==> src/rtl/fetch_cycle_pkg.sv <==
// rtl/fetch_cycle_pkg.sv - shared widths, NOP constant and fetch FSM states
package fetch_cycle_pkg;
    localparam int PC_W    = 18;
    localparam int INSTR_W = 33;

    localparam logic [INSTR_W-1:0] NOP = '0;

    typedef enum logic {
        FETCH = 1'b0,
        HOLD  = 1'b1
    } fetch_state_t;
endpackage

==> src/rtl/fd_pipe_reg.sv <==
// rtl/fd_pipe_reg.sv - Fetch/Decode pipeline register with load, bubble and hold
module fd_pipe_reg
    import fetch_cycle_pkg::*;
#(
    parameter int PC_W    = 18,
    parameter int INSTR_W = 33
) (
    input  logic               clk,
    input  logic               rst,
    input  logic               load,
    input  logic               bubble,
    input  logic [INSTR_W-1:0] instr,
    input  logic [PC_W-1:0]    pc,
    input  logic [PC_W-1:0]    pc_plus4,
    output logic [INSTR_W-1:0] InstrD,
    output logic [PC_W-1:0]    PCD,
    output logic [PC_W-1:0]    PCPlus4D,
    output logic               ValidD
);

    // A bubble only replaces the instruction; PCD/PCPlus4D keep their last values.
    always_ff @(posedge clk) begin
        if (rst) begin
            InstrD   <= INSTR_W'(NOP);
            PCD      <= '0;
            PCPlus4D <= '0;
            ValidD   <= 1'b0;
        end else if (bubble) begin
            InstrD   <= INSTR_W'(NOP);
            ValidD   <= 1'b0;
        end else if (load) begin
            InstrD   <= instr;
            PCD      <= pc;
            PCPlus4D <= pc_plus4;
            ValidD   <= 1'b1;
        end
    end

endmodule

==> src/rtl/fetch_cycle.sv <==
// rtl/fetch_cycle.sv - instruction fetch stage: PC, fetch FSM, skid buffer, F/D register
module fetch_cycle
    import fetch_cycle_pkg::*;
#(
    parameter int              PC_W     = 18,
    parameter int              INSTR_W  = 33,
    parameter logic [PC_W-1:0] RESET_PC = '0
) (
    input  logic               clk,
    input  logic               rst,
    input  logic               PCSrcE,
    input  logic [PC_W-1:0]    PCTargetE,
    input  logic               StallD,
    input  logic               FlushD,
    output logic               imem_req,
    output logic [PC_W-1:0]    imem_addr,
    input  logic               imem_rvalid,
    input  logic [INSTR_W-1:0] imem_rdata,
    output logic [INSTR_W-1:0] InstrD,
    output logic [PC_W-1:0]    PCD,
    output logic [PC_W-1:0]    PCPlus4D,
    output logic               ValidD
);

    fetch_state_t       state, state_next;
    logic [PC_W-1:0]    pc, pc_next, pc_plus4, pc_redirect;
    logic [INSTR_W-1:0] skid;
    logic               skid_load;
    logic               fd_load, fd_bubble;
    logic [INSTR_W-1:0] fd_instr;

    assign pc_plus4    = pc + PC_W'(4);
    assign pc_redirect = PCTargetE & ~PC_W'(3);

    assign imem_req  = (state == FETCH);
    assign imem_addr = pc;

    always_comb begin
        state_next = state;
        pc_next    = pc;
        skid_load  = 1'b0;
        fd_load    = 1'b0;
        fd_bubble  = 1'b0;
        fd_instr   = imem_rdata;

        if (PCSrcE) begin
            pc_next    = pc_redirect;
            fd_bubble  = 1'b1;
            state_next = FETCH;
        end else if (FlushD) begin
            // Any captured or arriving word is dropped; the same PC is re-fetched.
            fd_bubble  = 1'b1;
            state_next = FETCH;
        end else if (state == FETCH) begin
            if (imem_rvalid) begin
                if (StallD) begin
                    skid_load  = 1'b1;
                    state_next = HOLD;
                end else begin
                    fd_load = 1'b1;
                    pc_next = pc_plus4;
                end
            end else if (!StallD) begin
                fd_bubble = 1'b1;
            end
        end else begin
            if (!StallD) begin
                fd_instr   = skid;
                fd_load    = 1'b1;
                pc_next    = pc_plus4;
                state_next = FETCH;
            end
        end
    end

    always_ff @(posedge clk) begin
        if (rst) begin
            state <= FETCH;
            pc    <= RESET_PC;
            skid  <= INSTR_W'(NOP);
        end else begin
            state <= state_next;
            pc    <= pc_next;
            if (skid_load) begin
                skid <= imem_rdata;
            end
        end
    end

    fd_pipe_reg #(
        .PC_W    (PC_W),
        .INSTR_W (INSTR_W)
    ) u_fd_pipe_reg (
        .clk      (clk),
        .rst      (rst),
        .load     (fd_load),
        .bubble   (fd_bubble),
        .instr    (fd_instr),
        .pc       (pc),
        .pc_plus4 (pc_plus4),
        .InstrD   (InstrD),
        .PCD      (PCD),
        .PCPlus4D (PCPlus4D),
        .ValidD   (ValidD)
    );

endmodule

==> config.mk <==
export PLATFORM = asap7
export DESIGN_NAME = fetch_cycle
export DESIGN_NICKNAME = d
export VERILOG_FILES = /design/src/rtl/fetch_cycle_pkg.sv /design/src/rtl/fd_pipe_reg.sv /design/src/rtl/fetch_cycle.sv
export SDC_FILE = /design/constraint.sdc
export NUM_CORES = 1
export LEC_CHECK = 0
export ABC_AREA = 1
export BUFFER_PORTS_ARGS = -buffer_cell BUFx2_ASAP7_75t_R
export CORE_ASPECT_RATIO = 1.2
export CORE_MARGIN = 1
export CORE_UTILIZATION = 40
export CORNER = BC
export CTS_CLUSTER_DIAMETER = 8
export DETAILED_ROUTE_END_ITERATION = 10
export PLACE_DENSITY = 0.64
export SETUP_SLACK_MARGIN = 15.0
export SLEW_MARGIN = 40
export SYNTH_ARGS = -nofsm -noshare
export SYNTH_HDL_FRONTEND = slang
export SYNTH_SLANG_ARGS = --single-unit
==> constraint.sdc <==
# times in ps, capacitances in fF
create_clock -name clk -period 376 [get_ports clk]
set_input_delay 75.2 -clock clk [delete_from_list [all_inputs] [get_ports clk]]
set_output_delay 75.2 -clock clk [all_outputs]
set_load 2 [all_outputs]
==> results of run 1 <==
synthesized netlist by cell type, types with 13 or more instances:
| master | count | area share |
|---|---|---|
| DFFHQNx1 | 116 | 0.41 |
| NOR2x1 | 86 | 0.091 |
| INVx1 | 85 | 0.045 |
| NAND2x1 | 72 | 0.076 |
| AOI21x1 | 42 | 0.059 |
| AO21x1 | 39 | 0.041 |
| OA211x2 | 33 | 0.047 |
| AOI211x1 | 32 | 0.068 |
| OA21x2 | 30 | 0.037 |
| BUFx2 | 25 | 0.022 |
| AOI22x1 | 16 | 0.028 |
| BUFx3 | 13 | 0.014 |
worst max-delay path, delay by kind of cell:
kind                   cells  cell delay, ps
buffers and inverters      3              94
AOI/OAI and AO/OA          2              46
and+or+nand+nor            1              37
state kept, by name (all words and copies together), names as in the netlist:
signal / flops
imem_addr: 16
skid: 33
state: 1
u_fd_pipe_reg.InstrD: 33
u_fd_pipe_reg.PCD: 16
u_fd_pipe_reg.PCPlus4D: 16
u_fd_pipe_reg.ValidD: 1
cells by family (layout without fill, tap and decap cells):
| kind of cell | after synthesis | in the layout |
|---|---|---|
| buf+inv | 138 | 265 |
| flops | 116 | 116 |
| compound gates | 198 | 198 |
| other cells | 1 | 6 |
| xor+xnor | 1 | 1 |
| simple gates | 177 | 177 |
final cells by class:
type | instances | area share
Sequential cell | 116 | 0.346
Clock inverter | 5 | 0.00433
Tie cell | 6 | 0.00269
Clock buffer | 26 | 0.0495
Multi-Input combinational cell | 376 | 0.411
Inverter | 89 | 0.0404
Tap cell | 114 | 0.0340
Timing Repair Buffer | 145 | 0.112
cell usage in the layout (no fill, tap or decap), drive strengths merged:
cell / n
AOI211: 32
OA21: 30
OAI21: 5
AO21: 40
TIELO: 6
AND2: 3
DFFHQN: 116
OR4: 1
OR2: 1
NOR2: 91
AND3: 3
OA211: 33
OR5: 1
XOR2: 1
INV: 94
AOI22: 16
BUF: 171
OR3: 1
NAND3: 1
NOR3: 1
AOI21: 42
NAND2: 74
per-layer routing:
layer / wire length, um / up-vias
M5: 62 / 0
M3: 798 / 312
M1: - / 2288
M2: 666 / 3018
M7: 0 / -
M6: 0 / 0
M4: 167 / 79
report_power, final:
part | switching (uW) | internal [uW] | leakage (uW)
combinational | 58.8 | 43.9 | 0.0319
clock | 201 | 358 | 0.00482
sequential | 10.2 | 483 | 0.0190
total | 270 | 886 | 0.0558
path summary, 6_finish.rpt:
kind	slack, ps	from	end	cells past startpoint
max	136	PCSrcE	u_fd_pipe_reg.PCD[16]$_SDFFE_PP0P_	6
min	29	PCTargetE[8]	imem_addr[8]$_SDFFE_PP0P_	3
max reg2reg	144	state$_SDFF_PP0_	u_fd_pipe_reg.PCD[16]$_SDFFE_PP0P_	7
min reg2reg	38	u_fd_pipe_reg.ValidD$_SDFFE_PP0P_	u_fd_pipe_reg.ValidD$_SDFFE_PP0P_	1
through the flow:
stage / hold slack, ps / std cells / total power [uW] / worst slack (ps)
3_3_place_gp: 36.6 / 846 / 609 / 89.8
3_5_place_dp: 37.7 / 846 / 610 / 89.0
2_1_floorplan: 35.3 / 636 / 583 / 180
4_1_cts: 26.7 / 877 / 1160 / 138
6_report: 28.8 / 877 / 1160 / 136
5_1_grt: 25.1 / 877 / 1190 / 132
==> flow_summary.toml, run 1 <==
[run_status]
status = "completed"

[synth]
syn_avg_cell_area_um2 = 0.131
synth_compound_area_frac = 0.289
synth_xor_area_frac = 0.00194
post_synth_num_cell_types = 30
synthAdderAreaFrac = 0
yosysSeqAreaShare = 0.410
synthArstFlopShare = 0
synthSimpleGateAreaFrac = 0.195
syn_inst = 631
syn_area_um2 = 82.5
ys_seq_elements = 116
synth_comb_area_leader = "compound AO/OA/AOI/OAI gates"
yosysWarnings = 1
ys.flop_type = "DFFHQNx1"

[clocking]
post_cts_resized = 0
cts.htree.levels = 4
insertion_delay_ps = 61
cts_buffer_depth = 2
clkTransAtPathRegs_ps = 12
cts_hold_buffers = 0
cts_sinks = 116
cts_setup_buffers = 0
numCtsBuffers = 17
cts-root-buf = "BUFx4"
cts_tree = "done"

[global_routing]
grt_usage = 0.0779
grt_max_degree = 57
grt_pass1_wl_um = 2700
grt_use_m3 = 0.149
grt_pass1_vias = 5566
grtUsagem4 = 0.0357
m2_usage = 0.170
busiest_layer = "M2"
overflow = 0

[die]
core_um2 = 201
die_h_um = 17.7
dieArea_um2 = 268
ios = 146
die_x_um = 15.1
rows = 57
start_util = 0.410

[route]
routedWlPerCell_um = 1.93
ant_nets = 0
routed_via_density = 6.50
drc = 0
first_pass_iters = 3
vias = 5697
drtIter0Drc = 99
wl_um = 1700

[placed_design]
io_buffer_count = 137
placed_area_um2 = 92.4
dp_hpwl_um = 1190
gp_congestion = 0.541

[sta]
grt_setup_unrepaired = "false"
fin_worst_skew_ps = 4.13
tightest_slew_ps = 148
hold_viol = 0
fin_crit_sh = 0.638
fmax_mhz = 4170
slew_viol_final = 0
slew_headroom = 0.537
setup_viol = 0
setup_tns_ps = 0
fin_crit_ps = 240

[layout]
multiInputGateArea_um2 = 40.2
diodes = 0
finalInstanceArea_um2 = 97.7
drive_gt1_frac = 0.338
regArea_um2 = 33.8
area_growth_pct = 18.4
nets = 808
post-route-util = 0.486
fillers = 1050

[critical_path]
slowest_stage = "BUFx2"
crit_required_ps = 423
crit_fanout = 47
crit_top_cell = "OA21x2"
endpoint_kind = "flip-flop"
path_cells = "BUFx2, INVx1, NAND2x2, BUFx6f, OA21x2, OA21x2"
cpPeakStageDelay_ps = 43
critPathArrivalTime_ps = 287
startpoint_type = "input pin"
path_class = "in -> reg"

[min_path]
hp-class = "in -> reg"

[job]
drv_cap = 0

[power_and_ir_drop]
p_leak_uw = 0.0558
power_density_mw_per_mm2 = 11800
peakVddDrop_mv = 3.32
No activity file was read; power rests on OpenSTA's default activity.
==> run 2: changes to the inputs <==
- clock period: 376 -> 230 ps (I/O delays scaled with it)
==> run 2 against run 1 <==
Die area is the same. Largest power group unchanged. Critical path depth rose by 1. Sequential power is 63% higher. Design area is 4.6% higher. Hold slack got worse by 26 ps. Largest cell class unchanged. Clock skew is 1.1 ps higher. Count of clock-buffer cells in the layout is 4 higher. Clock power grew 100%.
==> flow_summary.toml, run 2 (same netlist as run 1, synthesis figures left out) <==
[layout]
area_growth_pct = 23.9
mostFrequentLayoutCell = "BUFx2"
nets = 847
drive_gt1_frac = 0.372
finalInstanceArea_um2 = 102
diodes = 0
top_regs = "skid: 33 flops, u_fd_pipe_reg.InstrD: 33 flops"
post-route-util = 0.508
fillers = 1003
mostFrequentLayoutCells = "BUFx2 (168), DFFHQNx1 (116), NOR2x1 (86)"

[clocking]
cts_setup_buffers = 0
insertion_delay_ps = 63
cts_sinks = 116
numCtsBuffers = 17
cts-root-buf = "BUFx4"
clkTransAtPathRegs_ps = 11
cts_tree = "done"
cts_buffer_depth = 2
cts.htree.levels = 4

[placed_design]
placed_area_um2 = 93.5
pre_cts_ws_ps = 23.9
io_buffer_count = 137
dp_hpwl_um = 1230
gp_congestion = 0.543

[sta]
setup_tns_ps = 0
setup_viol = 0
fin_worst_skew_ps = 5.19
slew_headroom = 0.617
hold_viol = 0
tightest_slew_ps = 122
slew_viol_final = 0
fmax_mhz = 4820
grt_setup_unrepaired = "false"
fin_crit_sh = 0.902
fin_crit_ps = 207
timing.final.ws_setup_ps = 22.6

[run_status]
status = "completed"

[route]
ant_nets = 0
first_pass_iters = 3
vias = 5862
routedWlPerCell_um = 1.88
drtIter0Drc = 62
wl_um = 1720
routed_via_density = 6.40
drc = 0

[min_path]
min_path_cells = 3
hp-start = "imem_rdata[25]"
hp-class = "in -> reg"

[critical_path]
crit_required_ps = 283
rr_startpoint = "state$_SDFF_PP0_"
startpoint_type = "flip-flop"
worstSetupStartpoint = "state$_SDFF_PP0_"
path_class = "reg -> reg"
reg2reg_depth = 7
endpoint_kind = "flip-flop"
crit_fanout = 57
critPathArrivalTime_ps = 261

[die]
core_um2 = 201
die_x_um = 15.1
dieArea_um2 = 268
start_util = 0.410
rows = 57
die_h_um = 17.7
ios = 146

[global_routing]
grt_pass1_vias = 5795
overflow = 0
grt_usage = 0.0805
grt_pass1_wl_um = 2790
grt_max_degree = 58

[power_and_ir_drop]
peakVddDrop_mv = 5.63
power_density_mw_per_mm2 = 20600
p_leak_uw = 0.0601

[job]
drv_cap = 0
run 2: changes by cell type in the layout (fill, tap and decap cells not counted), sizes merged:
cell | previous run | this run
BUF | 171 | 214
INV | 94 | 90
run 2: timing repair:
item	in CTS	in global routing
endpoints found under the hold margin	16	14
hold buffers	16	14
endpoints found under the setup margin	0	1
resized for setup	0	1
run 2: layout make-up:
cell class	instances	area, um2	share of cell area
tap	114	3.32	0.0325
multi-input combinational	376	40.2	0.393
sequential	116	33.8	0.331
clock inverter	1	0.0729	0.000713
timing repair buffer	184	14.1	0.138
inverter	89	3.97	0.0388
tie	6	0.262	0.00257
clock buffer	30	6.47	0.0633
run 2: report_power, final:
part	leakage (uW)	internal [uW]	switching, uW
registers	0.0190	790	16.8
clock network	0.00625	788	333
logic	0.0348	82.4	99.6
run 2: per-stage QoR:
stage | hold slack, ps | total power (uW) | instances
2_1_floorplan | 35.3 | 953 | 636
3_3_place_gp | 36.4 | 999 | 855
3_5_place_dp | 36.9 | 1000 | 855
4_1_cts | 0.364 | 2120 | 902
5_1_grt | 0.0317 | 2160 | 916
6_report | 2.45 | 2110 | 916
run 2: critical path, cell delays in order (launching register included):
cell	delay, ps
DFFHQNx1	47
INVx2	10
NOR2x2	13
NOR2x2	14
NAND2x2	15
BUFx6f	22
OA21x2	31
OA21x2	16
run 2: path summary, 6_finish.rpt:
kind,end,slack (ps)
min reg2reg,u_fd_pipe_reg.ValidD$_SDFFE_PP0P_,37
max,u_fd_pipe_reg.PCD[17]$_SDFFE_PP0P_,23
min,u_fd_pipe_reg.InstrD[25]$_SDFFE_PP0P_,2
max reg2reg,u_fd_pipe_reg.PCD[17]$_SDFFE_PP0P_,23
run 2: metal layers:
metal  wire, um  track usage  vias up  share of wire
M1            -            -     2366              -
M2          657        0.169     3124           0.38
M3          835        0.160      294           0.48
M4          161       0.0323       78          0.093
M5           69       0.0318        0          0.040
M6            0            0        0              0
M7            0            0        -              0
==> run 3: changes to the inputs <==
- ABC_CLOCK_PERIOD_IN_PS: default -> 230
- PLACE_DENSITY: 0.64 -> default
- SETUP_SLACK_MARGIN: 15.0 -> 30.0
==> run 3 against run 2 <==
Non-clock buffer count down 4. Highest routed layer unchanged. Global-route usage hardly changed. Clock power fell by 14%. Via count decreased by 1.6%. Sequential share of layout area rose by 0.42 points. Clock skew is 1.6 ps lower. Design area decreased by 1.1%. Die area unchanged. Hold slack better by 1.3 ps. Setup slack worse by 4.2 ps.
==> flow_summary.toml, run 3 (same netlist as run 1, synthesis figures left out) <==
[route]
wl_um = 1740
ant_nets = 0
m2Wirelength_um = 676
wl_m3_um = 838
dr.max_layer_used = "M5"
wl_m4_um = 155
routed_via_density = 6.33
first_pass_iters = 2
drtIter0Drc = 118
vias = 5770
routedWlPerCell_um = 1.90
drc = 0

[sta]
slew_headroom = 0.583
hold_viol = 0
tightest_slew_ps = 134
slew_viol_final = 0
fin_crit_sh = 0.920
fin_crit_ps = 212
grt_setup_unrepaired = "false"
fin_worst_skew_ps = 3.61
fmax_mhz = 4730
hold_ws_ps = 3.78
setup_viol = 0
setup_tns_ps = 0

[clocking]
cts_tree = "done"
numCtsBuffers = 17
insertion_delay_ps = 61
cts_sinks = 116
clkTransAtPathRegs_ps = 11
cts.htree.levels = 4
cts_buffer_depth = 2
cts-root-buf = "BUFx4"

[run_status]
status = "completed"

[die]
rows = 57
start_util = 0.410
core_um2 = 201
die_h_um = 17.7
dieArea_um2 = 268
ios = 146
die_x_um = 15.1

[critical_path]
startpoint_type = "flip-flop"
crit_family = "simple AND/OR/NAND/NOR gates"
path_class = "reg -> reg"
critPathArrivalTime_ps = 262
crit_fanout = 52
crit_required_ps = 280
slowest_stage = "DFFHQNx1"
endpoint_kind = "flip-flop"
cpPeakStageDelay_ps = 46
path_cells = "INVx2, NOR2x2, NOR2x2, NAND2x2, BUFx6f, AO21x1, NOR2x1"
crit_top_cell = "NOR2x2"
crit_buf_inv = 2

[layout]
diodes = 0
mostFrequentLayoutCell = "BUFx2"
top_regs = "skid: 33 flops, u_fd_pipe_reg.InstrD: 33 flops"
nets = 843
mostFrequentLayoutCells = "BUFx2 (162), DFFHQNx1 (112), NOR2x1 (86)"
fin_cells = 912
drive_gt1_frac = 0.382
area_growth_pct = 22.5

[global_routing]
grt_pass1_vias = 5776
grt_usage = 0.0800
grt_pass1_wl_um = 2780
overflow = 0
grt_max_degree = 53

[placed_design]
io_buffer_count = 137
dp_hpwl_um = 1210
gp_congestion = 0.548
place_inst = 852

[power_and_ir_drop]
p_leak_uw = 0.0591
power_density_mw_per_mm2 = 19400
peakVddDrop_mv = 6.40

[min_path]
hp-class = "in -> reg"

[job]
drv_cap = 0
==> run 3: power by group <==
group          total (uW)  internal (uW)  switching [uW]
logic                 183           82.7             100
clock network         968            640             328
registers             808            791            16.8
==> run 3: stage by stage <==
stage	setup slack [ps]	util	total power (uW)	area (um2)
4_1_cts	30.0	0.496	1960	99.7
2_1_floorplan	55.2	-	953	82.7
5_1_grt	30.4	0.503	2010	101
3_5_place_dp	24.3	0.463	1000	93.0
3_3_place_gp	26.0	0.463	998	93.0
6_report	18.4	0.503	1960	101
==> run 3: final timing paths <==
path / cells past startpoint / end / slack (ps) / from
max reg2reg: 7 / u_fd_pipe_reg.InstrD[24]$_SDFFE_PP0P_ / 18 / state$_SDFF_PP0_
max: 7 / u_fd_pipe_reg.InstrD[24]$_SDFFE_PP0P_ / 18 / state$_SDFF_PP0_
min reg2reg: 1 / u_fd_pipe_reg.ValidD$_SDFFE_PP0P_ / 38 / u_fd_pipe_reg.ValidD$_SDFFE_PP0P_
min: 3 / u_fd_pipe_reg.InstrD[17]$_SDFFE_PP0P_ / 4 / imem_rdata[17]
==> run 3: worst min-delay path, delay by kind of cell <==
kind	cells	cell delay (ps)
simple gates	1	7
buf+inv	1	12
compound gates	1	10
==> run 3: final cells by class <==
cell class	count	area [um2]
fill	1040	100
multi-input combinational	376	40.2
sequential	116	33.9
timing repair buffer	180	13.8
clock buffer	27	5.28
inverter	89	4.07
tap	114	3.32
clock inverter	4	0.321
tie	6	0.262
==> run 3: per-layer routing <==
layer / global-route usage / up-vias
M3: 0.158 / 267
M2: 0.169 / 3065
M7: 0 / -
M4: 0.0358 / 80
M6: 0 / 0
M5: 0.0299 / 0
M1: - / 2358
==> run 3: what timing repair did <==
action / in CTS / in global routing
pin swaps: 0 / 1
gates cloned: 0 / 1
setup buffers: 0 / 4
gates resized for setup: 3 / 11
hold buffers: 14 / 10
hold endpoints to repair: 14 / 10
endpoints found under the setup margin: 3 / 28
